This run uses the ASAP7 PDK with modified .lib files. The gates' delay, capacitance and power values were changed, so the results differ from those of the original ASAP7. The other PDK files (.lef, .gds, wire RC) are unchanged.

[src/rtl/as_test_monitor.sv]
// as_test_monitor: firmware self-test status monitor.
// Samples the cs/gpio status port, decodes step/pass/fail codes, counts steps,
// runs an inactivity watchdog and holds sticky pass/fail verdict flags.
// Optional build macro AS_TEST_MON_ORDER_EN: step codes must arrive as 1,2,3...
module as_test_monitor #(
   parameter int unsigned GPIO_W      = 8,
   parameter int unsigned PASS_CODE   = 7,
   parameter int unsigned TIMEOUT_CYC = 100000,
   parameter int unsigned STEP_W      = 8
) (
   input  logic              clk_i,
   input  logic              rst_i,
   input  logic              cs_i,
   input  logic [GPIO_W-1:0] gpio_i,
   input  logic              clear_i,
   output logic [1:0]        state_o,
   output logic              pass_o,
   output logic              fail_o,
   output logic [1:0]        err_cause_o,
   output logic [STEP_W-1:0] step_cnt_o,
   output logic [GPIO_W-1:0] last_code_o
);

   // A zero timeout disables the watchdog; keep a 1-bit counter so widths stay legal.
   localparam int unsigned WD_W = (TIMEOUT_CYC > 0) ? $clog2(TIMEOUT_CYC + 1) : 1;
   localparam bit          WD_EN = (TIMEOUT_CYC != 0);
   localparam logic [WD_W-1:0] WD_LAST = WD_W'(TIMEOUT_CYC - 1);

   localparam logic [1:0] CAUSE_BAD     = 2'd1;
   localparam logic [1:0] CAUSE_TIMEOUT = 2'd2;
   localparam logic [1:0] CAUSE_ORDER   = 2'd3;

   typedef enum logic [1:0] {
      S_IDLE = 2'd0,
      S_RUN  = 2'd1,
      S_PASS = 2'd2,
      S_FAIL = 2'd3
   } state_t;

   state_t          state;
   logic            cs_q;
   logic [WD_W-1:0] wd;

   logic ev;
   logic is_pass;
   logic is_step;
   logic order_ok;
   logic step_sat;
   logic active;

   // Rising edge of the chip-select is one status event.
   assign ev       = cs_i & ~cs_q;
   assign is_pass  = (gpio_i == GPIO_W'(PASS_CODE));
   assign is_step  = (gpio_i != '0) && (gpio_i < GPIO_W'(PASS_CODE));
   assign step_sat = &step_cnt_o;
   assign active   = (state == S_IDLE) || (state == S_RUN);

`ifdef AS_TEST_MON_ORDER_EN
   // Steps must be the next number in sequence after the current count.
   assign order_ok = (32'(gpio_i) == (32'(step_cnt_o) + 32'd1));
`else
   assign order_ok = 1'b1;
`endif

   assign state_o = state;

   // Monitor FSM with registered verdict, counter and code outputs.
   always_ff @(posedge clk_i or negedge rst_i) begin
      if (!rst_i) begin
         state       <= S_IDLE;
         cs_q        <= 1'b0;
         wd          <= '0;
         pass_o      <= 1'b0;
         fail_o      <= 1'b0;
         err_cause_o <= 2'd0;
         step_cnt_o  <= '0;
         last_code_o <= '0;
      end else begin
         cs_q <= cs_i;
         if (clear_i) begin
            state       <= S_IDLE;
            wd          <= '0;
            pass_o      <= 1'b0;
            fail_o      <= 1'b0;
            err_cause_o <= 2'd0;
            step_cnt_o  <= '0;
            last_code_o <= '0;
         end else if (ev && active) begin
            last_code_o <= gpio_i;
            wd          <= '0;
            if (is_pass) begin
               state  <= S_PASS;
               pass_o <= 1'b1;
            end else if (is_step && order_ok) begin
               state <= S_RUN;
               if (!step_sat) begin
                  step_cnt_o <= step_cnt_o + 1'b1;
               end
            end else begin
               state       <= S_FAIL;
               fail_o      <= 1'b1;
               err_cause_o <= is_step ? CAUSE_ORDER : CAUSE_BAD;
            end
         end else if (WD_EN && (state == S_RUN)) begin
            if (wd == WD_LAST) begin
               state       <= S_FAIL;
               fail_o      <= 1'b1;
               err_cause_o <= CAUSE_TIMEOUT;
            end else begin
               wd <= wd + 1'b1;
            end
         end
      end
   end

endmodule

[config.mk]
export PLATFORM = asap7
export DESIGN_NAME = as_test_monitor
export DESIGN_NICKNAME = d
export VERILOG_FILES = /design/src/rtl/as_test_monitor.sv
export SDC_FILE = /design/constraint.sdc
export NUM_CORES = 1
export LEC_CHECK = 0
export BUFFER_PORTS_ARGS = -buffer_cell BUFx4_ASAP7_75t_R
export CORE_ASPECT_RATIO = 1.1
export CORE_UTILIZATION = 40
export CORNER = TC
export DETAILED_ROUTE_END_ITERATION = 8
export GPL_ROUTABILITY_DRIVEN = 0
export MAX_ROUTING_LAYER = M5
export REMOVE_ABC_BUFFERS = 1
export SKIP_CTS_REPAIR_TIMING = 1
export SYNTH_ARGS = -nofsm -noshare
export SYNTH_HDL_FRONTEND = slang
export SYNTH_SLANG_ARGS = --single-unit
export TC_NLDM_LIB_FILES = /design/modified/asap7sc7p5t_AO_RVT_TT_nldm_211120.lib /design/modified/asap7sc7p5t_INVBUF_RVT_TT_nldm_220122.lib /design/modified/asap7sc7p5t_OA_RVT_TT_nldm_211120.lib /design/modified/asap7sc7p5t_SIMPLE_RVT_TT_nldm_211120.lib /design/modified/asap7sc7p5t_SEQ_RVT_TT_nldm_220123.lib
[constraint.sdc]
# times in ps, capacitances in fF
create_clock -name clk_i -period 260 [get_ports clk_i]
set_input_delay 13 -clock clk_i [delete_from_list [all_inputs] [get_ports clk_i]]
set_output_delay 13 -clock clk_i [all_outputs]
set_load 1 [all_outputs]
[asap7_excerpts/config.mk]
# Some lines of asap7/config.mk
# The design's config.mk overrides what is set with ?=.
export DONT_USE_CELLS          = *x1p*_ASAP7* *xp*_ASAP7*
export DONT_USE_CELLS          += SDF* ICG*
export IO_PLACER_H             ?= M4
export IO_PLACER_V             ?= M5
export MIN_ROUTING_LAYER       ?= M2
export MIN_CLK_ROUTING_LAYER   ?= M4
export MAX_ROUTING_LAYER       ?= M7
[asap7_excerpts/tech.lef]
# Some lines of asap7/lef/asap7_tech_1x_201209.lef
LAYER M1
  TYPE ROUTING ;
  DIRECTION VERTICAL ;
  PITCH 0.036 ;
  WIDTH 0.018 ;
END M1
LAYER M2
  TYPE ROUTING ;
  DIRECTION HORIZONTAL ;
  WIDTH 0.018 ;
  PITCH 0.045 0.036 ;
END M2
LAYER M3
  TYPE ROUTING ;
  DIRECTION VERTICAL ;
  PITCH 0.036 ;
  WIDTH 0.018 ;
END M3
LAYER M4
  TYPE ROUTING ;
  DIRECTION HORIZONTAL ;
  PITCH 0.048 ;
  WIDTH 0.024 ;
END M4
LAYER M5
  TYPE ROUTING ;
  DIRECTION VERTICAL ;
  PITCH 0.048 ;
  WIDTH 0.024 ;
END M5
LAYER M6
  TYPE ROUTING ;
  DIRECTION HORIZONTAL ;
  PITCH 0.064 ;
  WIDTH 0.032 ;
END M6
LAYER M7
  TYPE ROUTING ;
  DIRECTION VERTICAL ;
  PITCH 0.064 ;
  WIDTH 0.032 ;
  TYPE ROUTING ;
  DIRECTION VERTICAL ;
END M7
# Some lines of asap7/lef/asap7sc7p5t_28_R_1x_220121a.lef
SITE asap7sc7p5t
  CLASS CORE ;
  SIZE 0.054 BY 0.270 ;
END asap7sc7p5t
[asap7_excerpts/setRC.tcl]
# Some lines of asap7/setRC.tcl
# Resistance in kohm and capacitance in fF, per um of wire. Final timing uses extracted values instead.
set_layer_rc -layer M2 -resistance 4.62311E-02 -capacitance 1.84542E-01
set_layer_rc -layer M3 -resistance 3.63251E-02 -capacitance 1.53955E-01
set_layer_rc -layer M4 -resistance 2.03083E-02 -capacitance 1.89434E-01
set_layer_rc -layer M5 -resistance 1.93005E-02 -capacitance 1.71593E-01
set_layer_rc -layer M6 -resistance 1.18619E-02 -capacitance 1.76146E-01
set_layer_rc -layer M7 -resistance 1.25311E-02 -capacitance 1.47030E-01
set_wire_rc -signal -resistance 3.23151E-02 -capacitance 1.73323E-01
set_wire_rc -clock -resistance 5.13971E-02 -capacitance 1.44549E-01
[asap7_excerpts/modified/cells.lib]
/* Modified .lib (not the original ASAP7 values) */
/* Excerpt of the modified library that the flow read. Cells: for some kinds of gate, the type with
   the most instances after synthesis of the first run. Some cells of the worst setup path after
   synthesis of the first run are included. Delay tables are given for some arcs of that path, cut
   to the rows and columns near its slews and loads. Of an arc's conditions, only those that set its
   delay on the path are kept. Further tables are examples, with their first few index points only.
   All files have the units and conditions of the first. Everything else is left out. */
/* /design/modified/asap7sc7p5t_AO_RVT_TT_nldm_211120.lib (modified) */
library (asap7sc7p5t_AO_RVT_TT_nldm_211120) {
  delay_model : table_lookup;
  capacitive_load_unit (1,ff);
  leakage_power_unit : "1pW";
  time_unit : "1ps";
  voltage_unit : "1V";
  nom_voltage : 0.7;
  lu_table_template (delay_template_7x7_x1) {
    variable_1 : input_net_transition;
    variable_2 : total_output_net_capacitance;
  }
  cell (AOI21x1_ASAP7_75t_R) {
    area : 0.11664;
    leakage_power () {
      value : 99.028;
    }
    pin (Y) {
      direction : output;
      function : "(!A1 * !B) + (!A2 * !B)";
      max_capacitance : 23.04;
      timing () {
        related_pin : "A1";
        timing_sense : negative_unate;
        timing_type : combinational;
        cell_rise (delay_template_7x7_x1) {
          index_1 ("5, 10, 20");
          index_2 ("0.36, 0.72, 1.44");
          values ( \
            "7.40159, 8.78578, 11.4455", \
            "8.53137, 9.90243, 12.578", \
            "10.2171, 11.8676, 14.8409" \
          );
        }
      }
    }
    pin (A1) {
      direction : input;
      capacitance : 1.46853;
    }
    pin (A2) {
      direction : input;
      capacitance : 1.27154;
    }
    pin (B) {
      direction : input;
      capacitance : 1.49737;
    }
  }
}
/* /design/modified/asap7sc7p5t_INVBUF_RVT_TT_nldm_220122.lib (modified) */
library (asap7sc7p5t_INVBUF_RVT_TT_nldm_211120) {
  lu_table_template (delay_template_7x7_x1) {
    variable_1 : input_net_transition;
    variable_2 : total_output_net_capacitance;
  }
  cell (BUFx2_ASAP7_75t_R) {
    area : 0.0729;
    leakage_power () {
      value : 140.519;
    }
    pin (Y) {
      direction : output;
      function : "A";
      max_capacitance : 92.16;
      timing () {
        related_pin : "A";
        timing_sense : positive_unate;
        timing_type : combinational;
        cell_rise (delay_template_7x7_x1) {
          index_1 ("5, 10, 20");
          index_2 ("1.44, 2.88");
          values ( \
            "17.4819, 20.9046", \
            "19.317, 22.6678", \
            "22.6519, 26.0253" \
          );
        }
      }
    }
    pin (A) {
      direction : input;
      capacitance : 0.609078;
    }
  }
  cell (INVx1_ASAP7_75t_R) {
    area : 0.04374;
    leakage_power () {
      value : 80.8309;
    }
    pin (Y) {
      direction : output;
      function : "!A";
      max_capacitance : 46.08;
      timing () {
        related_pin : "A";
        timing_sense : negative_unate;
        timing_type : combinational;
        cell_rise (delay_template_7x7_x1) {
          index_1 ("5, 10");
          index_2 ("0.72, 1.44");
          values ( \
            "4.14429, 5.90475", \
            "5.21962, 6.96954" \
          );
        }
      }
    }
    pin (A) {
      direction : input;
      capacitance : 0.818305;
    }
  }
}
/* /design/modified/asap7sc7p5t_OA_RVT_TT_nldm_211120.lib (modified) */
library (asap7sc7p5t_OA_RVT_TT_nldm_211120) {
  lu_table_template (delay_template_7x7_x1) {
    variable_1 : input_net_transition;
    variable_2 : total_output_net_capacitance;
  }
  cell (OA211x2_ASAP7_75t_R) {
    area : 0.11664;
    leakage_power () {
      value : 205.98;
    }
    pin (Y) {
      direction : output;
      function : "(A1 * B * C) + (A2 * B * C)";
      max_capacitance : 92.16;
      timing () {
        related_pin : "A1";
        timing_sense : positive_unate;
        timing_type : combinational;
        cell_rise (delay_template_7x7_x1) {
          index_1 ("5, 10, 20");
          index_2 ("1.44, 2.88");
          values ( \
            "24.7467, 28.6851", \
            "26.0722, 30.0154", \
            "28.9836, 32.9127" \
          );
        }
      }
    }
    pin (A1) {
      direction : input;
      capacitance : 0.614996;
    }
    pin (A2) {
      direction : input;
      capacitance : 0.651304;
    }
    pin (B) {
      direction : input;
      capacitance : 0.496203;
    }
    pin (C) {
      direction : input;
      capacitance : 0.509612;
    }
  }
}
/* /design/modified/asap7sc7p5t_SIMPLE_RVT_TT_nldm_211120.lib (modified) */
library (asap7sc7p5t_SIMPLE_RVT_TT_nldm_211120) {
  lu_table_template (delay_template_7x7_x1) {
    variable_1 : input_net_transition;
    variable_2 : total_output_net_capacitance;
  }
  power_lut_template (power_template_7x7_x1) {
    variable_1 : input_transition_time;
    variable_2 : total_output_net_capacitance;
  }
  cell (AND2x2_ASAP7_75t_R) {
    area : 0.08748;
    pin (Y) {
      direction : output;
      function : "(A * B)";
      max_capacitance : 92.16;
      timing () {
        related_pin : "B";
        timing_sense : positive_unate;
        timing_type : combinational;
        cell_rise (delay_template_7x7_x1) {
          index_1 ("10, 20");
          index_2 ("1.44, 2.88");
          values ( \
            "20.2003, 23.6615", \
            "23.1265, 26.5621" \
          );
        }
      }
    }
    pin (A) {
      direction : input;
      capacitance : 0.507492;
    }
    pin (B) {
      direction : input;
      capacitance : 0.552638;
    }
  }
  cell (AND3x1_ASAP7_75t_R) {
    area : 0.08748;
    leakage_power () {
      value : 142.072;
    }
    pin (Y) {
      direction : output;
      function : "(A * B * C)";
      max_capacitance : 46.08;
      internal_power () {
        related_pin : "C";
        rise_power (power_template_7x7_x1) {
          index_1 ("5, 10, 20");
          index_2 ("0.72, 1.44, 2.88");
          values ( \
            "0.131725, 0.137471, 0.143647", \
            "0.127394, 0.132876, 0.139089", \
            "0.121008, 0.125982, 0.129068" \
          );
        }
      }
    }
    pin (A) {
      direction : input;
      capacitance : 0.619243;
    }
    pin (B) {
      direction : input;
      capacitance : 0.580666;
    }
    pin (C) {
      direction : input;
      capacitance : 0.579904;
    }
  }
  cell (NAND2x1_ASAP7_75t_R) {
    area : 0.08748;
    leakage_power () {
      value : 69.339;
    }
    pin (Y) {
      direction : output;
      function : "(!A) + (!B)";
      max_capacitance : 46.08;
      timing () {
        related_pin : "A";
        timing_sense : negative_unate;
        timing_type : combinational;
        cell_rise (delay_template_7x7_x1) {
          index_1 ("5, 10");
          index_2 ("0.72, 1.44");
          values ( \
            "6.74512, 8.67185", \
            "7.86013, 9.8501" \
          );
        }
      }
      internal_power () {
        related_pin : "B";
        rise_power (power_template_7x7_x1) {
          index_1 ("5, 10, 20");
          index_2 ("0.72, 1.44");
          values ( \
            "0.20359, 0.211688", \
            "0.19558, 0.201926", \
            "0.187657, 0.192485" \
          );
        }
      }
    }
    pin (A) {
      direction : input;
      capacitance : 1.02979;
    }
    pin (B) {
      direction : input;
      capacitance : 1.02994;
    }
  }
  cell (NOR3x1_ASAP7_75t_R) {
    area : 0.16038;
    leakage_power () {
      value : 138.655;
    }
    pin (Y) {
      direction : output;
      function : "(!A * !B * !C)";
      max_capacitance : 46.08;
      timing () {
        related_pin : "A";
        timing_sense : negative_unate;
        timing_type : combinational;
        cell_rise (delay_template_7x7_x1) {
          index_1 ("5, 10, 20");
          index_2 ("0.72, 1.44");
          values ( \
            "7.51395, 9.9639", \
            "8.61828, 11.1362", \
            "10.5837, 13.4792" \
          );
        }
      }
    }
    pin (A) {
      direction : input;
      capacitance : 1.81586;
    }
    pin (B) {
      direction : input;
      capacitance : 1.76393;
    }
    pin (C) {
      direction : input;
      capacitance : 1.70458;
    }
  }
  cell (OR3x1_ASAP7_75t_R) {
    area : 0.08748;
    leakage_power () {
      value : 140.277;
    }
    pin (Y) {
      direction : output;
      function : "(A) + (B) + (C)";
      max_capacitance : 46.08;
    }
    pin (A) {
      direction : input;
      capacitance : 0.532358;
    }
    pin (B) {
      direction : input;
      capacitance : 0.497756;
    }
    pin (C) {
      direction : input;
      capacitance : 0.498013;
    }
  }
  cell (OR5x1_ASAP7_75t_R) {
    area : 0.11664;
    pin (Y) {
      direction : output;
      function : "(A) + (B) + (C) + (D) + (E)";
      max_capacitance : 46.08;
      timing () {
        related_pin : "B";
        timing_sense : positive_unate;
        timing_type : combinational;
        cell_fall (delay_template_7x7_x1) {
          index_1 ("20, 40, 80");
          index_2 ("1.44, 2.88, 5.76");
          values ( \
            "41.2929, 47.5261, 57.7358", \
            "45.013, 51.241, 61.4461", \
            "51.8273, 58.2907, 68.6852" \
          );
        }
      }
    }
    pin (A) {
      direction : input;
      capacitance : 0.464995;
    }
    pin (B) {
      direction : input;
      capacitance : 0.4227;
    }
    pin (C) {
      direction : input;
      capacitance : 0.421205;
    }
    pin (D) {
      direction : input;
      capacitance : 0.421772;
    }
    pin (E) {
      direction : input;
      capacitance : 0.45535;
    }
  }
  cell (TIEHIx1_ASAP7_75t_R) {
    area : 0.04374;
    leakage_power () {
      value : 1.42047;
    }
    pin (H) {
      direction : output;
      function : "1";
    }
  }
  cell (XNOR2x2_ASAP7_75t_R) {
    area : 0.16038;
    leakage_power () {
      value : 368.998;
    }
    pin (Y) {
      direction : output;
      function : "(A * B) + (!A * !B)";
      max_capacitance : 92.16;
    }
    pin (A) {
      direction : input;
      capacitance : 0.992108;
    }
    pin (B) {
      direction : input;
      capacitance : 0.959155;
    }
  }
  cell (XOR2x2_ASAP7_75t_R) {
    area : 0.16038;
    pin (Y) {
      direction : output;
      function : "(A * !B) + (!A * B)";
      max_capacitance : 92.16;
      timing () {
        related_pin : "B";
        timing_sense : negative_unate;
        timing_type : combinational;
        when : "A";
        cell_rise (delay_template_7x7_x1) {
          index_1 ("10, 20");
          index_2 ("1.44, 2.88");
          values ( \
            "39.0734, 43.3947", \
            "43.0229, 47.3436" \
          );
        }
      }
    }
    pin (A) {
      direction : input;
      capacitance : 0.939254;
    }
    pin (B) {
      direction : input;
      capacitance : 0.991472;
    }
  }
}
/* /design/modified/asap7sc7p5t_SEQ_RVT_TT_nldm_220123.lib (modified) */
library (asap7sc7p5t_SEQ_RVT_TT_nldm_220123) {
  lu_table_template (delay_template_7x7) {
    variable_1 : input_net_transition;
    variable_2 : total_output_net_capacitance;
  }
  power_lut_template (passive_power_template_7x1) {
    variable_1 : input_transition_time;
  }
  cell (DFFASRHQNx1_ASAP7_75t_R) {
    area : 0.37908;
    leakage_power () {
      value : 375.122;
    }
    pin (QN) {
      direction : output;
      function : "IQN";
      max_capacitance : 46.08;
      timing () {
        related_pin : "CLK";
        timing_sense : non_unate;
        timing_type : rising_edge;
        cell_fall (delay_template_7x7) {
          index_1 ("5, 10, 20");
          index_2 ("2.88, 5.76, 11.52");
          values ( \
            "41.674, 50.0001, 63.4012", \
            "42.7461, 51.0722, 64.4763", \
            "44.8298, 53.1574, 66.5626" \
          );
        }
      }
    }
    pin (CLK) {
      direction : input;
      capacitance : 0.41198;
      internal_power () {
        when : "(!D * !RESETN * !SETN * !QN)";
        rise_power (passive_power_template_7x1) {
          index_1 ("5, 10");
          values ( \
            "0.272354, 0.26939" \
          );
        }
      }
    }
    pin (D) {
      direction : input;
      capacitance : 0.499894;
    }
    pin (RESETN) {
      direction : input;
      capacitance : 0.658413;
    }
    pin (SETN) {
      direction : input;
      capacitance : 0.960711;
    }
    ff (IQN,IQNN) {
      clear : "!SETN";
      clocked_on : "CLK";
      next_state : "!D";
      preset : "!RESETN";
    }
  }
}
Results with the modified .lib:
### Yosys cells after proc, flatten, opt, wreduce, memory -nomap -nowiden

Index checks and enable logic that the tools add are counted.

| word-level totals | value |
|---|---|
| register bits | 40 |
| logic and storage cells | 69 |
| output and inout port bits | 22 |
| RAM bits | 0 |
| memory bits (read-only) | 0 |
| input port bits | 12 |
| memories | 0 |
| bits in latches | 0 |

| cells by class | value |
|---|---|
| divide/modulo/power cells | 0 |
| bitwise gates (word level) | 2 |
| reduce and logical (&&, ||, !) cells | 16 |
| $lt $le $gt $ge | 1 |
| shift operators | 0 |
| add/sub/neg operators | 2 |
| multiply operators | 0 |
| equality and inequality tests | 8 |
| mux-type cells | 32 |

Operators by type and width:

| kind | count |
|---|---|
| $mux 17 | 4 |
| $mux 8 | 7 |
| $mux 2 | 12 |
| $add 17x1->17 const B | 1 |
| $eq 17x17->1 const B | 1 |
| $mux 1 | 9 |
| $ne 3x3->1 const B | 3 |
| $add 8x1->8 const B | 1 |
| $eq 8x3->1 const B | 1 |
| $lt 8x3->1 const B | 1 |
| $reduce_and 4->1 | 2 |
| $reduce_and 8->1 | 1 |
| $reduce_bool 8->1 | 1 |
| $reduce_and 2->1 | 3 |
| $reduce_bool 2->1 | 3 |
| $reduce_bool 3->1 | 2 |
| $ne 2x2->1 const B | 2 |
| $eq 2x1->1 const B | 1 |
| $logic_and 1x1->1 | 2 |
| $logic_not 2->1 | 1 |
| $and 1x1->1 | 1 |
| $logic_or 1x1->1 | 1 |
| $not 1->1 | 1 |

### Logic depth before layout (Yosys ltp)

Gate-level depths: netlist of the first run.

| logic depth | value |
|---|---|
| word-level depth | 6 |
| depth in mapped cells | 7 |
| mapped depth without buffers | 5 |

### Least setup slack after synthesis of the first run

No wires, ideal clock.

| timing path | value |
|---|---|
| path kind | register to register |
| start point | register wd[1] |
| end point | register wd[10] |
| setup slack | 13.0 ps |
| data required time | 248.4 ps |
| arrival time | 235.5 ps |
| clock period less this slack | 247.0 ps |
| stages on the path, launching flop included | 6 |
| path buffers | 0 |
| setup time | 11.6 ps |
| path through | DFFASRHQNx1 -> OR5x1 -> OR4x1 -> OR3x1 -> XOR2x2 -> AND2x2 |

| on the way | value |
|---|---|
| cells in the longest elaborated chain, start to end | 5 |
| elaborated cells on any way between the ends | 8 |
| those cells by class | add/sub (1); eq/ne (2); mux (4); reduce/logical (1) |

RTL lines:

| element | RTL line | source |
|---|---|---|
| start, declared | 42 | `logic [WD_W-1:0] wd;` |
| start signal, assigned | 110 | `wd <= wd + 1'b1;` |
| $add 17x1->17 | 110 |  |
| $mux 17 | 105 | `if (wd == WD_LAST) begin` |
| $mux 17 | 104 | `end else if (WD_EN && (state == S_RUN)) begin` |
| $mux 17 | 88 | `end else if (ev && active) begin` |
| $mux 17 | 80 | `if (clear_i) begin` |

Parallel ways exist; a longest one is shown, timed or not. The select of a mux whose other input is x is not followed.
A chain may end at the register's enable or synchronous reset.

### Worst setup path in the final report of the first run

| timing path | value |
|---|---|
| start point | register wd[3] |
| end point | register wd[10] |

Same word-level chain as after synthesis.

### The excerpt's cells in the synthesized netlist of the first run

Instances and area:

| library cell | count | total area (µm²) |
|---|---|---|
| DFFASRHQNx1 | 40 | 15.163 |
| INVx1 | 33 | 1.443 |
| NAND2x1 | 19 | 1.662 |
| AND3x1 | 17 | 1.487 |
| OR3x1 | 13 | 1.137 |
| OA211x2 | 10 | 1.166 |
| BUFx2 | 9 | 0.656 |
| OR5x1 | 8 | 0.933 |
| AND2x2 | 8 | 0.700 |
| AOI21x1 | 6 | 0.700 |
| NOR3x1 | 5 | 0.802 |
| XNOR2x2 | 3 | 0.481 |
| XOR2x2 | 1 | 0.160 |
| TIEHIx1 | 1 | 0.044 |
| other types (17) | 51 | 5.672 |
| total | 224 | 32.207 |

### Cell delays on the worst setup path before layout of the first run

No wires, ideal clock.

| launch | value |
|---|---|
| path kind | register to register |
| clock arrival at the launching flip-flop | 0.0 ps |

Arc by arc:

| library cell | pins | edges | input transition (ps) | load (fF) | cell delay (ps) |
|---|---|---|---|---|---|
| DFFASRHQNx1 | CLK -> QN | rise -> fall | 0.0 | 5.24 | 47.4 |
| OR5x1 | B -> Y | fall -> fall | 33.0 | 3.55 | 52.3 |
| OR4x1 | D -> Y | fall -> fall | 30.9 | 3.69 | 47.5 |
| OR3x1 | C -> Y | fall -> fall | 29.2 | 1.55 | 31.8 |
| XOR2x2 | B -> Y | fall -> rise | 15.2 | 0.55 | 38.5 |
| AND2x2 | B -> Y | rise -> rise | 10.2 | 0.50 | 18.0 |

| at the end point | value |
|---|---|
| arrival time | 235.5 ps |
| data required time | 248.4 ps |
| setup slack | 13.0 ps |

Results with the modified .lib:
==> out/metrics.csv, run 1 <==
metric;value;unit
hold_ws;-1.14;ps
cap_violations;0;
dp.final_hpwl;444;µm
cp-end-kind;register;
cts_buffers;5;
ios;34;
vias;2310;
grt_pass1_wl;1.00;mm
portBuffers;33;
drcViolationCount;0;
htree_levels;2;
fmax;4.08;GHz
p_per_area;5830;nW/µm²
yosysSeqAreaShare;47.1;%
worst_pin_slew;94.9;ps
path_clk_slew;35;ps
worstPathMaxFanout;5;
slowest_stage;DFFASRHQNx1;
avgSynthCellArea;0.144;µm²
required;303;ps
crit_arrival;288;ps
fin_crit_sh;94.4;%
synth_area_leaders;DFFASRHQNx1, NAND2x1, AND3x1, INVx1, OR4x1;
p_leak;0.0356;µW
routedWlPerCell;1.62;µm
worstSetupPathType;reg2reg;
status;finished with violations;
violations;negative hold slack;
drtAntennaViolNets;0;
synthCells;224;
setup_violations;0;
vias_per_cell;6.06;
first_iter_violations;44;
synth_area;32.2;µm²
utilization;52.1;%
yosys.area.top_type;DFFASRHQNx1;
grt_max_degree;41;
synth_top_area_share;47.1;%
yosysWarnings;1;
fp.coreArea;77.8;µm²
fin_cells;381;
yosys_register_bits;40;
ys_types;31;
grt_pass1_vias;2175;
holdCritPathClass;in2async;
dpl_worst_slack;21.7;ps
rows;34;
worstSetupStartpointType;register;
max_stage_delay;49;ps
cts_root_buf;BUFx2;
maxSlewHeadroom;70.3;%
worstPathCellList;OR5x1 -> OR4x1 -> OR3x1 -> XOR2x2 -> AND2x2;
cts_tree;built;
clockBufferDepth;2;
multi_input_area;14.8;µm²
initial_core_util;41.4;%
clk_latency;55;ps
layout-drive-gt1-share;30.4;%
skew;5.35;ps
gr-total-overflow;0;
fill_cells;445;
die_h;11.4;µm
wl;616;µm
period_needed;245;ps
die_area;120;µm²
slew_violations;0;
drtPass1Iterations;2;
cts_sinks;40;
nets;324;
ir_worst_vdd;1.96;mV
ff_latch_area;15.2;µm²
rsz0062_at_grt;no;
hold_viol;12;
dpl.cell_count;361;
areaGrowthSynthToFinish;25.8;%
grt.total_usage;8.10;%
antenna_cells;0;
layout_setup_ws;14.7;ps
die_x;10.6;µm
-- power by group --
group / total (µW) / leakage, µW / switching [µW] / internal [µW]
Combinational: 45.5 / 0.0275 / 26.5 / 19.0
Sequential: 115 / 0.00756 / 3.72 / 112
Clock: 75.4 / 0.000513 / 55.3 / 20.2
-- cell type report --
type / count / share of cell area, %
Tap cell: 68 / 4.89
Clock inverter: 3 / 0.360
Sequential cell: 40 / 37.4
Timing Repair Buffer: 52 / 12.0
Tie cell: 40 / 4.32
Multi-Input combinational cell: 140 / 36.6
Inverter: 33 / 3.56
Clock buffer: 5 / 0.900
-- kinds of logic (layout without fill, tap and decap cells) --
| logic type | count (synthesis) | count (layout) | synth area share [%] |
|---|---|---|---|
| simple gates | 95 | 95 | 28.6 |
| buf+inv | 43 | 93 | 6.79 |
| compound gates | 40 | 40 | 14.9 |
| flops | 40 | 40 | 47.1 |
| xor+xnor | 5 | 5 | 2.54 |
| other cells | 1 | 40 | 0.136 |
-- synthesized netlist by cell type --
library cell and number:
AND2x2 8, AND3x1 17, AND4x1 1, AND5x1 1, AO21x1 4, AO21x2 2
AO221x1 1, AO31x2 1, AO32x1 1, AOI211x1 2, AOI21x1 6, BUFx2 9
BUFx3 1, DFFASRHQNx1 40, INVx1 33, NAND2x1 19, NAND3x1 1, NOR2x1 5
NOR3x1 5, OA211x2 10, OA21x2 6, OA31x2 1, OAI21x1 6, OR2x2 5
OR3x1 13, OR4x1 12, OR5x1 8, TIEHIx1 1, XNOR2x1 1, XNOR2x2 3
XOR2x2 1
-- layer usage --
metal  wire, µm  GRT usage [%]  up-vias  part of all wire, %
M1            -              -      908                    -
M2          253           14.1     1307                   41
M3          308           12.7       77                   50
M4           35           1.85       18                  5.7
M5           17           1.59        0                  2.8
M6            0              -        0                    0
M7            0              -        -                    0
-- state kept, by name (all words and copies together) (netlist names) --
register and flops:
pass_o 1, step_cnt_o 8, fail_o 1, state_o 2, err_cause_o 2, last_code_o 8
cs_q 1, wd 17
-- metrics by stage --
stage                     instance area (µm²)  setup TNS, ps  power, µW
final                                    40.5              0        236
after global routing                     40.5              0        246
after CTS                                39.6              0        236
after detailed placement                 39.1              0        162
after global placement                   39.1              0        162
after floorplan                          33.2          -7.03        143
-- placed cells by master, fill, tap and decap left out --
master,count
DFFASRHQNx1,40
BUFx4,33
AOI211x1,2
OAI21x1,6
AND4x1,1
BUFx3,7
XOR2x2,1
OA21x2,6
OR5x1,8
OR3x1,13
AO32x1,1
BUFx2,17
OA31x2,1
TIEHIx1,40
AO21x1,4
AO21x2,2
NAND2x1,19
NOR2x1,5
AND5x1,1
AOI21x1,6
AO31x2,1
OA211x2,10
AND3x1,17
INVx2,1
XNOR2x1,1
AND2x2,8
NOR3x1,5
AO221x1,1
INVx1,35
OR4x1,12
XNOR2x2,3
OR2x2,5
NAND3x1,1
-- worst paths after layout --
path	endpoint	depth (start not counted)	start	slack, ps
hold / removal	wd[8]	2	rst_i	-1
hold reg to reg	pass_o	1	pass_o	39
setup / recovery	wd[10]	5	wd[3]	15
min in group clk_i	cs_q	3	cs_i	8
max in group asynchronous	fail_o	2	rst_i	233
setup reg to reg	wd[10]	5	wd[3]	15
-- critical path: cells and delay by family (launching register included) --
family                    cells  cell delay, ps
xor gates and xnor gates      1              39
DFF                           1              49
and+or+nand+nor               4             145
Power figures use the tool's default switching activity.
==> inputs of run 2 (changes only) <==
- CORE_UTILIZATION: 40 -> 58
- PLACE_DENSITY: unset -> 0.82
Results with the modified .lib:
==> out/metrics.csv, run 2 (synthesis results as in run 1) <==
metric;value;unit
crit_path_start;wd[1];
m2_length;203;µm
layout-drive-gt1-share;30.8;%
die_x;9.11;µm
dpl_worst_slack;17.1;ps
rr_startpoint;wd[1];
slew_violations;0;
rows;28;
ir_worst_vdd;2.25;mV
p_switching;85.6;µW
fin_crit_sh;96.3;%
grt_max_degree;41;
vias;2351;
reg2reg_to;wd[16];
largestRegisters;wd x17, last_code_o x8, step_cnt_o x8;
drtPass1Iterations;3;
period_needed;250;ps
portBuffers;33;
netSwitchingFraction;36.1;%
htree_levels;2;
cp-end-kind;register;
pwr-share-clk;31.7;%
cts_root_buf;BUFx2;
drtAntennaViolNets;0;
grt_pass1_wl;961;µm
initial_core_util;60.2;%
path_clk_slew;36;ps
die_h;9.82;µm
hold_viol;0;
largest_register_ffs;17;
holdCritPathClass;in2reg;
r2r_cells;5;
wl_m4;55;µm
power;237;µW
worstPathMaxFanout;7;
grt.total_usage;11.0;%
hold_depth;4;
nets;326;
vias_per_cell;6.34;
r2r_setup_slack;10;ps
hp-start;gpio_i[2];
drcViolationCount;0;
worst_pin_slew;83.2;ps
layout_setup_ws;9.70;ps
regMostFlops;wd;
dp.final_hpwl;444;µm
worstSetupStartpointType;register;
cap_violations;0;
cts_tree;built;
wl_m3;333;µm
required;310;ps
clockBufferDepth;2;
fill_cells;277;
combinationalPowerShare;19.6;%
crit_arrival;301;ps
fp.coreArea;53.5;µm²
final_cell_mix;DFFASRHQNx1, TIEHIx1, INVx1, BUFx4;
fmax;4.00;GHz
gr-total-overflow;0;
seqPwrFrac;48.7;%
hold_ws;7.12;ps
power.internal;152;µW
grt_pass1_vias;2099;
setup_violations;0;
maxSlewHeadroom;74.0;%
cts_buffers;5;
status;completed;
wl;609;µm
p_per_area;5880;nW/µm²
ios;34;
worstSetupPathType;reg2reg;
p_leak;0.0356;µW
rsz0062_at_grt;no;
crit_end;wd[16];
first_iter_violations;31;
clk_latency;55;ps
die_area;89.4;µm²
areaGrowthSynthToFinish;25.2;%
antenna_cells;0;
routedWlPerCell;1.64;µm
skew;5.81;ps
cts_sinks;40;
==> run 2: changes by cell type in the layout (fill, tap and decap cells not counted) <==
cell	previous run	this run
BUFx2	17	19
==> run 2: how the worst min path moves through the flow <==
| stage | to | slack [ps] |
|---|---|---|
| finish | pass_o | 7 |
| floorplan | cs_q | -0.1 |
| detailed placement | cs_q | 32 |
| CTS | cs_q | -29 |
| global route | pass_o | 5 |
| global placement | cs_q | 32 |
==> run 2: stage by stage <==
step,setup TNS [ps],utilization (%),std cells,cell area [µm²]
global route,0,75.4,371,40.3
global placement,0,72.5,349,38.8
finish,0,75.4,371,40.3
CTS,0,73.5,357,39.3
floorplan,-7.03,-,253,33.2
detailed placement,0,72.5,349,38.8
==> run 2: area by class of cell <==
type                       instances  area [µm²]  share of cell area, %
sequential                        40        15.2                   37.6
multi-input combinational        140        14.8                   36.7
timing repair buffer              54        5.00                   12.4
tie                               40        1.75                   4.34
tap                               56        1.63                   4.05
inverter                          33        1.44                   3.58
clock buffer                       5       0.365                  0.904
clock inverter                     3       0.146                  0.362
==> run 2: worst max-delay path: stages, from the launching register on <==
cell	delay, ps
DFFASRHQNx1	56
OR4x1	39
OR5x1	59
OR5x1	49
AND3x1	20
AO21x2	22
==> run 2: routing by layer <==
layer	track usage, %	part of all wire (%)	vias to the layer above
M2	18.7	33	1283
M5	2.58	2.8	0
M3	17.5	55	135
M4	2.38	9.0	21
M6	-	0	0
M1	-	-	912
M7	-	0	-
==> run 2: power groups by stage <==
stage	sequential [µW]	clock (µW)	combinational, µW
after floorplan	119	0	23.7
after global placement	119	0	42.4
after detailed placement	119	0	42.6
after CTS	115	76.6	42.8
after global routing	116	81.2	49.0
final	115	75.3	46.4
==> inputs of run 3 (changes only) <==
--- a/config.mk
+++ b/config.mk
@@ -11,2 +11,3 @@
 export CORNER = TC
+export CTS_CLUSTER_DIAMETER = 20
 export DETAILED_ROUTE_END_ITERATION = 8
==> constraint.sdc (replaced) <==
# times in ps, capacitances in fF
create_clock -name clk_i -period 260 [get_ports clk_i]
set_input_delay 39 -clock clk_i [delete_from_list [all_inputs] [get_ports clk_i]]
set_output_delay 39 -clock clk_i [all_outputs]
set_load 1 [all_outputs]
Results with the modified .lib:
==> out/metrics.csv, run 3 (synthesis results as in run 1) <==
metric;value;unit
fin_area;39.7;µm²
status;completed;
drtAntennaViolNets;0;
holdCritPathClass;in2reg;
netSwitchingFraction;35.2;%
largest_register_ffs;17;
cts_root_buf;BUFx2;
max_stage_delay;50;ps
final_cell_mix;DFFASRHQNx1, TIEHIx1, INVx1, BUFx4, NAND2x1;
p_leak;0.0355;µW
crit_arrival;290;ps
drcViolationCount;0;
portBuffers;33;
regMostFlops;wd;
hold_viol;0;
pwr-share-clk;34.8;%
cts_sinks;40;
p_switching;85.7;µW
rows;28;
cts_tree;built;
gr-total-overflow;0;
worst_pin_slew;90.8;ps
dp.final_hpwl;424;µm
rsz0062_at_grt;no;
drtPass1Iterations;3;
wl_m4;54;µm
grt_pass1_vias;2091;
skew;5.18;ps
vias;2332;
worstSetupPathType;reg2reg;
fill_cells;293;
fmax;4.05;GHz
largestRegisters;wd x17, last_code_o x8, step_cnt_o x8;
cts_buffers;5;
required;304;ps
vias_per_cell;6.48;
path_clk_slew;36;ps
layout-drive-gt1-share;28.9;%
wl;573;µm
clk_latency;55;ps
period_needed;247;ps
wl_m3;306;µm
p_per_area;6130;nW/µm²
antenna_cells;0;
slew_violations;0;
seqPwrFrac;47.4;%
ios;34;
slowest_stage;DFFASRHQNx1;
top_layer;M5;
m2_length;193;µm
worstPathCellList;OR5x1 -> OR4x1 -> OR3x1 -> XOR2x2 -> AND2x2;
cap_violations;0;
die_x;9.11;µm
clockBufferDepth;2;
areaGrowthSynthToFinish;23.3;%
worstSetupStartpointType;register;
dpl_cell_area;39.0;µm²
initial_core_util;60.2;%
power;243;µW
htree_levels;2;
grt_pass1_wl;957;µm
ir_worst_vdd;2.15;mV
setup_violations;0;
combinationalPowerShare;17.9;%
die_area;89.4;µm²
fin_crit_sh;95.0;%
first_iter_violations;35;
worstPathMaxFanout;5;
maxSlewHeadroom;71.6;%
routedWlPerCell;1.59;µm
fp.coreArea;53.5;µm²
grt_max_degree;41;
power.internal;157;µW
nets;315;
grt.total_usage;10.8;%
cp-end-kind;register;
die_h;9.82;µm
## run 3: changes by cell type in the layout (fill, tap and decap cells not counted)
cell / before / now
BUFx4f: 0 / 1
BUFx3: 7 / 8
BUFx2: 19 / 7
INVx1: 35 / 33
BUFx6f: 0 / 1
## run 3: path summary, 6_finish.rpt
kind,to,startpoint,slack (ps),cells after the start
setup / recovery,wd[10],wd[3],13,5
hold / removal,step_cnt_o[0],clear_i,6,2
setup reg to reg,wd[10],wd[3],13,5
hold reg to reg,pass_o,pass_o,39,1
max in group asynchronous,last_code_o[0],rst_i,225,1
min in group asynchronous,wd[3],rst_i,8,1
## run 3: metal layers
layer  GRT usage, %  vias to the layer above
M6                -                        0
M5             2.58                        0
M1                -                      890
M2             18.1                     1287
M4             2.58                       21
M3             17.2                      134
M7                -                        -
## run 3: area by class of cell
class	instances	area (µm²)	area share [%]
sequential	40	15.2	38.2
clock inverter	1	0.0583	0.147
multi-input combinational	140	14.8	37.3
tap	56	1.63	4.11
timing repair buffer	43	4.29	10.8
inverter	33	1.44	3.64
tie	40	1.75	4.41
clock buffer	7	0.554	1.40
## run 3: power groups by stage
stage	Sequential [µW]	Clock, µW	Combinational (µW)
final	115	84.6	43.5
after floorplan	119	0	23.7
after detailed placement	119	0	43.1
after global routing	115	90.0	46.0
after CTS	115	86.0	43.2
after global placement	119	0	42.9
## run 3: worst max-delay path: cells and delay by family, from the launching register on
family	cells	cell delay [ps]
flip-flops	1	50
XOR/XNOR	1	39
AND/OR/NAND/NOR	4	145
## run 3: per-stage QoR
| stage | hold WS, ps | cells | util, % | setup TNS [ps] | setup slack [ps] |
|---|---|---|---|---|---|
| after global placement | 40.1 | 351 | 73.0 | 0 | 12.0 |
| after CTS | -5.44 | 359 | 74.1 | 0 | 13.5 |
| after global routing | 3.02 | 360 | 74.2 | 0 | 9.85 |
| after floorplan | 25.9 | 253 | - | -7.03 | -7.03 |
| after detailed placement | 40.3 | 351 | 73.0 | 0 | 10.3 |
| final | 5.69 | 360 | 74.2 | 0 | 13.1 |
